==> src/rtl/sym_stream_sequencer.sv <==
// sym_stream_sequencer
//   Upstream stage for the two-state colour Mealy FSM. Symbol commands
//   {sym, len} are queued in a small FIFO. Each command is replayed as a run
//   of len+1 identical 2-bit symbols, one per clock, on sym_out. Between runs
//   the idle symbol is driven so the downstream FSM holds its state.
//
// Handshake: a command transfers on any rising clk edge where
//   cmd_valid && cmd_ready. cmd_ready depends only on the FIFO level, never on
//   cmd_valid. cmd_valid/cmd_sym/cmd_len are sampled only on that edge.
//
// Ports
//   clk        in   clock, rising edge
//   rst        in   asynchronous active-high reset
//   flush      in   synchronous clear of FIFO and current run (drops a same-edge push)
//   cmd_valid  in   command offered
//   cmd_ready  out  FIFO has room (level != DEPTH)
//   cmd_sym    in   symbol to emit
//   cmd_len    in   run length minus one (0 -> one cycle)
//   sym_out    out  registered symbol to the FSM `in` port
//   sym_valid  out  high while a run symbol is on sym_out
//   busy       out  run active or FIFO non-empty
//   level      out  FIFO occupancy
module sym_stream_sequencer #(
   parameter int         DEPTH    = 4,
   parameter int         CNT_W    = 4,
   parameter logic [1:0] IDLE_SYM = 2'h3
) (
   input  logic                         clk,
   input  logic                         rst,
   input  logic                         flush,
   input  logic                         cmd_valid,
   output logic                         cmd_ready,
   input  logic [1:0]                   cmd_sym,
   input  logic [CNT_W-1:0]             cmd_len,
   output logic [1:0]                   sym_out,
   output logic                         sym_valid,
   output logic                         busy,
   output logic [$clog2(DEPTH+1)-1:0]   level
);

   localparam int AW = $clog2(DEPTH);
   localparam int PW = AW + 1;
   localparam int LW = $clog2(DEPTH+1);
   localparam logic [LW-1:0] DEPTH_LVL = LW'(DEPTH);

   typedef enum logic {ST_IDLE = 1'b0, ST_RUN = 1'b1} state_t;

   state_t                 state_q, state_d;
   logic [PW-1:0]          wr_ptr_q, wr_ptr_d;
   logic [PW-1:0]          rd_ptr_q, rd_ptr_d;
   logic [CNT_W-1:0]       cnt_q, cnt_d;
   logic [1:0]             sym_out_q, sym_out_d;
   logic                   sym_valid_q, sym_valid_d;
   logic [CNT_W+1:0]       mem_q [DEPTH];

   logic                   empty;
   logic                   push;
   logic                   pop;
   logic [CNT_W+1:0]       head;
   logic [PW-1:0]          ptr_diff;

   // Pointers carry one extra wrap bit so full and empty are distinguishable.
   assign empty     = (wr_ptr_q == rd_ptr_q);
   assign ptr_diff  = wr_ptr_q - rd_ptr_q;
   assign level     = LW'(ptr_diff);
   assign cmd_ready = (level != DEPTH_LVL);
   assign head      = mem_q[rd_ptr_q[AW-1:0]];

   // A push coinciding with flush is discarded.
   assign push = cmd_valid && cmd_ready && !flush;
   // Load the next command when idle, or on the last cycle of the current
   // run so consecutive runs follow without a gap.
   assign pop  = !flush && !empty && ((state_q == ST_IDLE) || (cnt_q == '0));

   assign wr_ptr_d = flush ? '0 : wr_ptr_q + PW'(push);
   assign rd_ptr_d = flush ? '0 : rd_ptr_q + PW'(pop);

   // State register (with output/datapath flops)
   always_ff @(posedge clk or posedge rst) begin
      if (rst) begin
         state_q     <= ST_IDLE;
         wr_ptr_q    <= '0;
         rd_ptr_q    <= '0;
         cnt_q       <= '0;
         sym_out_q   <= IDLE_SYM;
         sym_valid_q <= 1'b0;
      end else begin
         state_q     <= state_d;
         wr_ptr_q    <= wr_ptr_d;
         rd_ptr_q    <= rd_ptr_d;
         cnt_q       <= cnt_d;
         sym_out_q   <= sym_out_d;
         sym_valid_q <= sym_valid_d;
      end
   end

   // Command storage needs no reset; entries are only read once written.
   always_ff @(posedge clk) begin
      if (push) begin
         mem_q[wr_ptr_q[AW-1:0]] <= {cmd_sym, cmd_len};
      end
   end

   // Next-state logic
   always_comb begin
      state_d = state_q;
      if (flush) begin
         state_d = ST_IDLE;
      end else begin
         case (state_q)
            ST_IDLE: if (!empty) state_d = ST_RUN;
            ST_RUN:  if ((cnt_q == '0) && empty) state_d = ST_IDLE;
            default: state_d = ST_IDLE;
         endcase
      end
   end

   // Output / datapath logic
   always_comb begin
      sym_out_d   = sym_out_q;
      sym_valid_d = sym_valid_q;
      cnt_d       = cnt_q;
      if (flush) begin
         sym_out_d   = IDLE_SYM;
         sym_valid_d = 1'b0;
         cnt_d       = '0;
      end else if (pop) begin
         sym_out_d   = head[CNT_W+1:CNT_W];
         sym_valid_d = 1'b1;
         cnt_d       = head[CNT_W-1:0];
      end else if (state_q == ST_RUN) begin
         if (cnt_q != '0) begin
            cnt_d = cnt_q - CNT_W'(1);
         end else begin
            sym_out_d   = IDLE_SYM;
            sym_valid_d = 1'b0;
         end
      end
   end

   assign sym_out   = sym_out_q;
   assign sym_valid = sym_valid_q;
   assign busy      = (state_q == ST_RUN) || (level != '0);

endmodule

==> config.mk <==
export PLATFORM = ihp-sg13g2
export DESIGN_NAME = sym_stream_sequencer
export DESIGN_NICKNAME = d
export VERILOG_FILES = /design/src/rtl/sym_stream_sequencer.sv
export SDC_FILE = /design/constraint.sdc
export NUM_CORES = 1
export LEC_CHECK = 0
export BUFFER_PORTS_ARGS = -buffer_cell sg13g2_buf_1
export CELL_PAD_IN_SITES_DETAIL_PLACEMENT = 1
export CELL_PAD_IN_SITES_GLOBAL_PLACEMENT = 1
export CORE_ASPECT_RATIO = 1.4
export CORE_MARGIN = 25
export CORE_UTILIZATION = 40
export DETAILED_ROUTE_END_ITERATION = 10
export GPL_TIMING_DRIVEN = 0
export PLACE_DENSITY = 0.68
export SLEW_MARGIN = 20
export SYNTH_ARGS = -nofsm -noshare
export SYNTH_HDL_FRONTEND = slang
export SYNTH_SLANG_ARGS = --single-unit
export TNS_END_PERCENT = 100
==> constraint.sdc <==
create_clock -name clk -period 1.5 [get_ports clk]
set_input_delay 0.075 -clock clk [delete_from_list [all_inputs] [get_ports clk]]
set_output_delay 0.075 -clock clk [all_outputs]
set_load 0.03 [all_outputs]
==> results of run 1 <==
==> placed cells by master (no fill, tap or decap), types with 2 or more instances in the layout <==
master           instances
sg13g2_dfrbpq_1         38
sg13g2_mux2_1           26
sg13g2_tiehi            24
sg13g2_buf_1            23
sg13g2_buf_4            12
sg13g2_o21ai_1          10
sg13g2_inv_1            10
sg13g2_nor2_1           10
sg13g2_a21oi_1           9
sg13g2_mux4_1            6
sg13g2_nand3_1           5
sg13g2_or3_1             4
sg13g2_buf_2             4
sg13g2_xor2_1            3
sg13g2_nand2_1           3
sg13g2_xnor2_1           3
sg13g2_nand4_1           3
sg13g2_nand2b_1          2
sg13g2_a221oi_1          2
sg13g2_a22oi_1           2
sg13g2_nor2b_1           2
sg13g2_nand3b_1          2
sg13g2_a21o_1            2
==> logic make-up after synthesis <==
logic type | Yosys count | synth area share
buffers and inverters | 18 | 0.04408
xor gates and xnor gates | 6 | 0.02549
DFF | 38 | 0.5449
muxes | 32 | 0.2050
and+or+nand+nor | 38 | 0.1057
AOI/OAI and AO/OA | 25 | 0.07274
other | 1 | 0.002124
==> worst max-delay path, cell delays in order, from the launching register on <==
cell and delay [ps]:
sg13g2_dfrbpq_1 250, sg13g2_xor2_1 180, sg13g2_nor3_1 470, sg13g2_o21ai_1 170
sg13g2_a221oi_1 160
==> stage by stage <==
step / std cells / setup slack, ps / util
final: 213 / 136.3 / 0.4767
after detailed placement: 202 / 123.2 / 0.4567
after CTS: 213 / 3.727 / 0.4749
after global placement: 197 / 198.2 / 0.4523
after global routing: 213 / 27.45 / 0.4767
after floorplan: 181 / 110.4 / -
==> registers in the layout (all words and copies together) (netlist names) <==
name	count
mem_q	24
cnt_q	4
rd_ptr_q	3
wr_ptr_q	3
sym_out	2
state_q	1
sym_valid	1
==> metal layers <==
layer / global-route usage / share of wire / vias up
Metal5: 0 / 0 / -
Metal4: 0.001334 / 0.016 / 0
Metal3: 0.06436 / 0.39 / 20
Metal2: 0.1207 / 0.59 / 601
Metal1: - / - / 688
==> worst max-delay path by stage <==
stage,start,end,cells past startpoint,slack (ps)
finish,wr_ptr_q[0],cnt_q[0],4,140
global placement,rd_ptr_q[2],cnt_q[1],4,200
CTS,wr_ptr_q[0],busy,4,4
detailed placement,rd_ptr_q[0],level[2],7,120
floorplan,wr_ptr_q[0],mem_q[1][0],6,110
global route,rd_ptr_q[0],level[2],7,30
==> power groups by stage <==
| stage | Combinational [W] | Clock, W | Sequential [W] |
|---|---|---|---|
| 5_1_grt | 0.00113 | 0.000509 | 0.00195 |
| 3_3_place_gp | 0.000976 | 0 | 0.00192 |
| 3_5_place_dp | 0.00102 | 0 | 0.00194 |
| 4_1_cts | 0.00103 | 0.000470 | 0.00192 |
| 6_report | 0.00103 | 0.000451 | 0.00192 |
| 2_1_floorplan | 0.000770 | 0 | 0.00190 |
==> cell type report <==
type                    instances  area, sq um  area share
inverters                       8        43.55     0.01117
clock inverters                 2        10.89    0.002792
tie cells                      24        174.2     0.04467
clock buffers                   9        130.6     0.03350
repair buffers                 21        161.5     0.04141
flip-flops and latches         38         1862      0.4774
plain buffers                  10        108.9     0.02792
multi-input cells             101         1408      0.3611
==> timing repair <==
item,4_1_cts,5_1_grt
pin swaps,0,0
gates resized for setup,2,3
endpoints found under the setup margin,1,3
==> run metrics, run 1 <==
CTS Buf Count=9; number of setup buffers added after CTS=0; capturing element type of the critical path=flip-flop; tap cells=0; Worst Setup Start Kind=flip-flop; Routability Congestion=0.4894; First-pass DRT Iterations=4; number of top-level pins=18; pins over their fanout limit=0; Routed wire per std cell=29.37 um; final routed wirelength across all metal layers=6.256 mm; Placeable Area=0.008179 sq mm; number of global-route vias before repair=1438; height of the chip=159.4 um; setup slack of the worst register-to-register path=140 ps; gate count after technology mapping=158; Metal3 wirelength from detailed routing=2.440 mm; maximum clock path buffer count=2; Seq/Total Area, Yosys=0.5449; net switching power=0.0009122 W; worst path required time=1590 ps; clock latency reported for the late side of the worst-skew pair=220 ps; synth unique cells=30; count of warnings emitted by yosys=1; leading post-synthesis cells by instance count=38 x sg13g2_dfrbpq_1, 26 x sg13g2_mux2_1, 10 x sg13g2_nor2_1, 10 x sg13g2_o21ai_1, 9 x sg13g2_a21oi_1; worst hold path stage count=2; total setup violations reported at the end of the flow=0; finished layout cell area=0.003899 sq mm; Max Clk Rate=733.3 MHz; number of nets with antenna violations after detailed routing=0; sequential cell fraction of total power=0.563; Period minus WS final=1364 ps; Synth Register Bits=38; largest fanout on the critical path=7; switching power as a share of total power=0.2680; clock root buffer=sg13g2_buf_4; Max rail drop VDD=3318 uV; post-placement cell area=0.003736 sq mm; largest net degree at the start of global routing=9; TNS Setup=0 ps; Metal2 wire length=3.718 mm; RSZ-0062 raised after global routing=false; cell type with the highest aggregate area in the netlist=sg13g2_dfrbpq_1; reg-to-reg startpoint=wr_ptr_q[0]; via count=1309; top cell type's share of synthesized area=0.5449; internal power=0.002491 W; Clock power frac=0.132; average cell area after synthesis=21.62 sq um; antenna violations before repair=0; Post-synth top flop=sg13g2_dfrbpq_1; number of H-tree levels=3; Clock Pin Slew Worst Setup and Hold Paths=40 ps; worst hold slack=83.99 ps; most repeated cell in the gate-level netlist after synthesis=sg13g2_dfrbpq_1; CTS tree=built; number of nets in the finished design=223; crit path kind=reg -> reg; DRC violation count after routing=0; vias per inst=6.146; final number of hold-violating endpoints=0; post-DP HPWL=4.806 mm; setup clock skew after layout=3.931 ps; cell types occupying the most area after synthesis=sg13g2_dfrbpq_1 54%, sg13g2_mux2_1 14%, sg13g2_mux4_1 6.7%, sg13g2_o21ai_1 2.7%, sg13g2_a21oi_1 2.4%; Metal4 wire length=97 um; leftover overflow at the end of global routing=0; quantity of hold-fixing buffers added after cts=0; relative contribution of combinational cells to total power=0.304; max-cap viol count=0; leakage power summed over all cells=266.9 nW; power density relative to cell area=872.8 mW/mm^2; number of slew-limit violations in the final report=0; terminus of the critical flop-to-flop path=cnt_q[0]; worst min-delay path category=in -> reg; clock sinks=38; Final Total Pwr=0.003403 W; Total GRT Usage=0.04520; run status=completed; slew margin rel.=0.7912; share of layout cells above drive strength 1=0.08451; Port Buffers=16; Total Die Area=0.02041 sq mm; wire length of the first global-routing pass=9.878 mm; final cycle utilization of the critical path=0.9092; arrival time reported for the critical path endpoint=1450 ps; transition time of the tightest slew-check pin=523.5 ps; die width=128.1 um; FP Rows=28; hold-critical path endpoint=mem_q[2][0]; initial core utilization=0.4177; netlist area before placement=0.003417 sq mm; depth of the most critical reg-to-reg path=4; first-iteration detailed-routing DRC count=57; launch instance of the worst min-delay path=cmd_len[0]; number of inserted diodes=0; area grow syn2layout=14.13%; FILL cells=542
No activity file was read; power rests on OpenSTA's default activity.
==> inputs of run 2 (changes only) <==
--- a/config.mk
+++ b/config.mk
@@ -8,12 +8,12 @@
 export BUFFER_PORTS_ARGS = -buffer_cell sg13g2_buf_1
 export CELL_PAD_IN_SITES_DETAIL_PLACEMENT = 1
 export CELL_PAD_IN_SITES_GLOBAL_PLACEMENT = 1
-export CORE_ASPECT_RATIO = 1.4
 export CORE_MARGIN = 25
 export CORE_UTILIZATION = 40
 export DETAILED_ROUTE_END_ITERATION = 10
 export GPL_TIMING_DRIVEN = 0
 export PLACE_DENSITY = 0.68
+export SETUP_SLACK_MARGIN = 0.15
 export SLEW_MARGIN = 20
 export SYNTH_ARGS = -nofsm -noshare
 export SYNTH_HDL_FRONTEND = slang
==> run metrics, run 2 (same netlist as run 1, synthesis figures left out) <==
run status=completed; crit path kind=reg -> out; clock sinks=38 (unchanged); flip-flop count of the largest register after layout=24 (unchanged); RSZ-0062 raised after global routing=true; transition time of the tightest slew-check pin=323.7 ps (-199.8 ps); sequential cell fraction of total power=0.561 (-0.002); clock root buffer=sg13g2_buf_4; terminus of the critical flop-to-flop path=mem_q[1][0]; net switching power=0.0009017 W (-1.1%); Max Clk Rate=768.7 MHz (+4.8%); Max rail drop VDD=4061 uV (+22%); height of the chip=142.4 um (-11%); number of nets in the finished design=227 (+1.8%); max-cap viol count=0 (unchanged); via count=1302 (-0.53%); die width=142.4 um (+11%); most common cell after layout, fill and taps aside=sg13g2_dfrbpq_1; maximum clock path buffer count=2 (unchanged); hold-critical path endpoint=mem_q[3][0]; final cycle utilization of the critical path=0.8673 (-0.04187); worst hold path stage count=2 (unchanged); slew margin rel.=0.8709 (+0.07968); leftover overflow at the end of global routing=0 (unchanged); pins over their fanout limit=0 (unchanged); final number of hold-violating endpoints=0 (unchanged); Clock power frac=0.130 (-0.002); FP Rows=24 (-14%); final routed wirelength across all metal layers=6.169 mm (-1.4%); Total GRT Usage=0.04489 (-0.0003133); Port Buffers=16 (unchanged); internal power=0.002513 W (+0.90%); initial core utilization=0.4108 (-0.006925); power density relative to cell area=862.6 mW/mm^2 (-1.2%); antenna violations before repair=0 (unchanged); cell-by-cell listing of the critical path=buf_2, buf_4, nand2b_1, nor2_1, o21ai_1, xnor2_1, buf_2; vias per inst=6.000 (-2.4%); setup slack of the worst register-to-register path=220 ps (+80 ps); worst hold slack=83.14 ps (-0.8441 ps); number of top-level pins=18 (unchanged); arrival time reported for the critical path endpoint=1230 ps (-220 ps); number of global-route vias before repair=1428 (-0.70%); number of nets with antenna violations after detailed routing=0 (unchanged); Placeable Area=0.008317 sq mm (+1.7%); quantity of hold-fixing buffers added after cts=0 (unchanged); Clock Pin Slew Worst Setup and Hold Paths=40 ps (about the same); first-iteration detailed-routing DRC count=45 (-21%); CTS Buf Count=9 (unchanged); relative contribution of combinational cells to total power=0.309 (+0.005); depth of the most critical reg-to-reg path=6 (+2); setup clock skew after layout=1.552 ps (-2.379 ps); leakage power summed over all cells=272.5 nW (+2.1%); reg-to-reg startpoint=wr_ptr_q[0]; area grow syn2layout=15.88%; launch instance of the worst min-delay path=cmd_len[0]; number of H-tree levels=3 (unchanged); Metal2 wire length=3.539 mm (-4.8%); total setup violations reported at the end of the flow=0 (unchanged); TNS Setup=0 ps (unchanged); number of inserted diodes=0 (unchanged); CTS tree=built; worst min-delay path category=in -> reg; Slowest-stage cell, CP=sg13g2_dfrbpq_2; DRC violation count after routing=0 (unchanged); post-DP HPWL=4.794 mm (-0.26%); largest fanout on the critical path=8 (+1); First-pass DRT Iterations=4 (unchanged); worst path required time=1420 ps (-170 ps); Total Die Area=0.02028 sq mm (-0.64%); Worst Setup Start Kind=flip-flop; Routability Congestion=0.4903 (+0.18%); largest net degree at the start of global routing=9 (unchanged); slowest stage delay, CP=210 ps (-260 ps); share of layout cells above drive strength 1=0.09677 (+0.01227); Routed wire per std cell=28.43 um (-3.2%); wire length of the first global-routing pass=9.662 mm (-2.2%); switching power as a share of total power=0.2640 (-0.004002); number of slew-limit violations in the final report=0 (unchanged); cell repeated most along the worst path=sg13g2_buf_2; tap cells=0 (unchanged); capturing element type of the critical path=output pin; commonest non-fill, non-tap cells in the layout=36 x sg13g2_dfrbpq_1, 27 x sg13g2_buf_1, 26 x sg13g2_mux2_1; Metal3 wirelength from detailed routing=2.608 mm (+6.9%); Metal4 wire length=21 um (-78%); Period minus WS final=1301 ps (-62.81 ps); clock latency reported for the late side of the worst-skew pair=220 ps (about the same)
-- run 2: per-layer routing --
metal	global-route usage	vias up	part of all wire
Metal4	0	0	0.0034
Metal5	0	-	0
Metal3	0.06742	4	0.42
Metal2	0.1182	601	0.57
Metal1	-	697	-
-- run 2: layout make-up --
class | count | area [sq um]
fillers | 550 | 4358
flip-flops and latches | 38 | 1865
multi-input cells | 101 | 1415
repair buffers | 25 | 190.5
tie cells | 24 | 174.2
clock buffers | 9 | 130.6
plain buffers | 10 | 128.8
inverters | 8 | 43.55
clock inverters | 2 | 10.89
-- run 2: power groups by stage --
stage	Sequential [W]	Clock (W)	Combinational, W
floorplan	0.00190	0	0.000772
global placement	0.00192	0	0.000975
detailed placement	0.00193	0	0.00101
CTS	0.00192	0.000464	0.00103
global route	0.00194	0.000511	0.00115
finish	0.00192	0.000444	0.00105
-- run 2: timing repair --
item                                    in CTS  in global routing
gates resized for setup                      2                  7
pin swaps                                    0                  3
setup buffers                                0                  4
endpoints found under the setup margin       4                 31
hold endpoints to repair                     0                  0
-- run 2: how the worst max path moves through the flow --
stage | from | end | slack, ps | cells past startpoint
after floorplan | rd_ptr_q[0] | mem_q[1][0] | 170 | 6
final | rd_ptr_q[0] | level[2] | 200 | 7
after CTS | rd_ptr_q[0] | level[2] | 10 | 7
after global routing | rd_ptr_q[0] | level[2] | 80 | 7
after detailed placement | rd_ptr_q[0] | level[2] | 140 | 7
after global placement | rd_ptr_q[0] | cnt_q[1] | 190 | 4
-- run 2: metrics by stage --
step                      instance area, sq um    util  std cells  setup slack [ps]  power [W]
after floorplan                           3598       -        181             169.0   0.002669
after global placement                    3714  0.4466        197             194.7   0.002893
after detailed placement                  3750  0.4509        202             143.3   0.002947
after CTS                                 3905  0.4695        213             11.14   0.003410
after global routing                      3959  0.4760        217             81.52   0.003606
final                                     3959  0.4760        217             199.1   0.003415
-- run 2: worst max-delay path, delay by kind of cell (launching register included) --
kind / cells / cell delay (ps)
flip-flops: 1 / 210
AND/OR/NAND/NOR: 2 / 210
AO/OA/AOI/OAI: 1 / 90
XOR/XNOR: 1 / 110
buffers and inverters: 3 / 380
==> inputs of run 3 (changes only) <==
--- a/config.mk
+++ b/config.mk
@@ -8,6 +8,7 @@
 export BUFFER_PORTS_ARGS = -buffer_cell sg13g2_buf_1
 export CELL_PAD_IN_SITES_DETAIL_PLACEMENT = 1
 export CELL_PAD_IN_SITES_GLOBAL_PLACEMENT = 1
+export CORE_ASPECT_RATIO = 1.25
 export CORE_MARGIN = 25
 export CORE_UTILIZATION = 40
 export DETAILED_ROUTE_END_ITERATION = 10
==> run metrics, run 3 (same netlist as run 1, synthesis figures left out) <==
depth of the most critical reg-to-reg path=7 (+1); worst setup slack before clock tree synthesis=127.0 ps (-16.28 ps); transition time of the tightest slew-check pin=329.8 ps (+6.063 ps); tap cells=0 (unchanged); clock latency reported for the late side of the worst-skew pair=230 ps (about the same); largest net degree at the start of global routing=9 (unchanged); CTS tree=built; Total GRT Usage=0.04676 (+0.001871); number of H-tree levels=3 (unchanged); DRC violation count after routing=0 (unchanged); TNS Setup=0 ps (unchanged); leftover overflow at the end of global routing=0 (unchanged); die width=132.7 um (-6.9%); total setup violations reported at the end of the flow=0 (unchanged); leakage power summed over all cells=250.4 nW (-8.1%); critical path's top delay family=buffers and inverters; run status=completed; number of nets with antenna violations after detailed routing=0 (unchanged); capturing element type of the critical path=flip-flop; slowest stage delay, CP=250 ps (+40 ps); final routed wirelength across all metal layers=6.490 mm (+5.2%); worst min-delay path category=in -> reg; Post-Layout Cell Count=223 (+2.8%); cell-by-cell listing of the critical path=xor2_1, buf_2, nand3b_1, buf_8, nand4_1, buf_4, mux2_1; number of nets in the finished design=233 (+2.6%); Placeable Area=0.008067 sq mm (-3.0%); wire length of the first global-routing pass=10.27 mm (+6.3%); hold-critical path endpoint=mem_q[0][1]; terminus of the critical flop-to-flop path=mem_q[2][2]; RSZ-0062 raised after global routing=false; first-iteration detailed-routing DRC count=78 (+73%); launch instance of the worst min-delay path=cmd_len[1]; number of global-route vias before repair=1495 (+4.7%); flip-flop count of the largest register after layout=24 (unchanged); CTS Buf Count=9 (unchanged); crit path kind=reg -> reg; pins over their fanout limit=0 (unchanged); number of inserted diodes=0 (unchanged); Clock Pin Slew Worst Setup and Hold Paths=40 ps (about the same); final cycle utilization of the critical path=0.8483 (-0.01899); Max rail drop VDD=3769 uV (-7.2%); First-pass DRT Iterations=4 (unchanged); largest fanout on the critical path=8 (unchanged); Port Buffers=16 (unchanged); fin worst setup slack=227.5 ps (+28.48 ps); worst hold path stage count=2 (unchanged); maximum clock path buffer count=2 (unchanged); power density relative to cell area=874.0 mW/mm^2 (+1.3%); Total Die Area=0.02034 sq mm (+0.28%); clock sinks=38 (unchanged); arrival time reported for the critical path endpoint=1380 ps (+150 ps); setup clock skew after layout=4.047 ps (+2.495 ps); Worst Setup Start Kind=flip-flop; setup slack of the worst register-to-register path=230 ps (about the same); vias per inst=6.247 (+4.1%); area grow syn2layout=17.53%; Placed Instances=202 (unchanged); Routability Congestion=0.4812 (-1.9%); share of layout cells above drive strength 1=0.1031 (+0.006365); post-DP HPWL=4.949 mm (+3.2%); antenna violations before repair=0 (unchanged); worst path required time=1610 ps (+190 ps); Max Clk Rate=785.9 MHz (+2.2%); slew margin rel.=0.8685 (-0.002418); number of top-level pins=18 (unchanged); height of the chip=153.3 um (+7.7%); number of slew-limit violations in the final report=0 (unchanged); most common cell after layout, fill and taps aside=sg13g2_dfrbpq_1; clock root buffer=sg13g2_buf_4; Period minus WS final=1272 ps (-28.48 ps); combined buffer and inverter count along the critical path=3 (unchanged); max-cap viol count=0 (unchanged); FP Rows=26 (+8.3%); via count=1393 (+7.0%); initial core utilization=0.4235 (+0.01275); reg-to-reg startpoint=wr_ptr_q[0]; final number of hold-violating endpoints=0 (unchanged); commonest non-fill, non-tap cells in the layout=37 x sg13g2_dfrbpq_1, 30 x sg13g2_buf_1, 26 x sg13g2_mux2_1; worst hold slack=80.07 ps (-3.068 ps); Routed wire per std cell=29.10 um (+2.4%); Slowest-stage cell, CP=sg13g2_dfrbpq_1
[run 3: final cells by class]
cell class | count | area [sq um]
plain buffers | 10 | 128.8
clock buffers | 9 | 130.6
clock inverters | 2 | 10.89
fillers | 539 | 4052
inverters | 8 | 43.55
multi-input cells | 101 | 1415
flip-flops and latches | 38 | 1863
tie cells | 24 | 174.2
repair buffers | 31 | 248.6
[run 3: worst max-delay path by stage]
stage | start | to | slack, ps | cells after the start
final | wr_ptr_q[0] | mem_q[2][2] | 230 | 7
after global routing | wr_ptr_q[0] | mem_q[2][2] | 130 | 7
after CTS | rd_ptr_q[0] | level[2] | 20 | 7
after floorplan | rd_ptr_q[0] | mem_q[1][0] | 170 | 6
after global placement | rd_ptr_q[0] | cnt_q[1] | 220 | 4
after detailed placement | rd_ptr_q[0] | level[2] | 130 | 7
[run 3: worst reg2reg max path: stages (launching register included)]
cell,delay (ps)
sg13g2_dfrbpq_1,250
sg13g2_xor2_1,160
sg13g2_buf_2,120
sg13g2_nand3b_1,90
sg13g2_buf_8,100
sg13g2_nand4_1,140
sg13g2_buf_4,140
sg13g2_mux2_1,140
[run 3: per-layer routing]
layer,track usage,vias to the layer above,wire (um)
Metal1,-,711,-
Metal2,0.1326,663,3892
Metal3,0.06227,19,2475
Metal4,0,0,123
Metal5,0,-,0
[run 3: where the power goes]
| group | internal (W) | switching [W] |
|---|---|---|
| clock network | 0.000224 | 0.000233 |
| registers | 0.00179 | 0.000133 |
| logic | 0.000547 | 0.000588 |
| total | 0.00256 | 0.000953 |
[run 3: per-stage QoR]
stage / utilization / instance area, sq um / power [W]
final: 0.4978 / 4015 / 0.003509
after global routing: 0.4978 / 4015 / 0.003695
after global placement: 0.4604 / 3714 / 0.002894
after detailed placement: 0.4649 / 3750 / 0.002960
after CTS: 0.4840 / 3905 / 0.003426
after floorplan: - / 3598 / 0.002669
[run 3: timing repair]
item,4_1_cts,5_1_grt
setup buffers,0,10
gates resized for setup,2,8
pin swaps,0,2
hold buffers,0,0
setup endpoints to repair,5,33
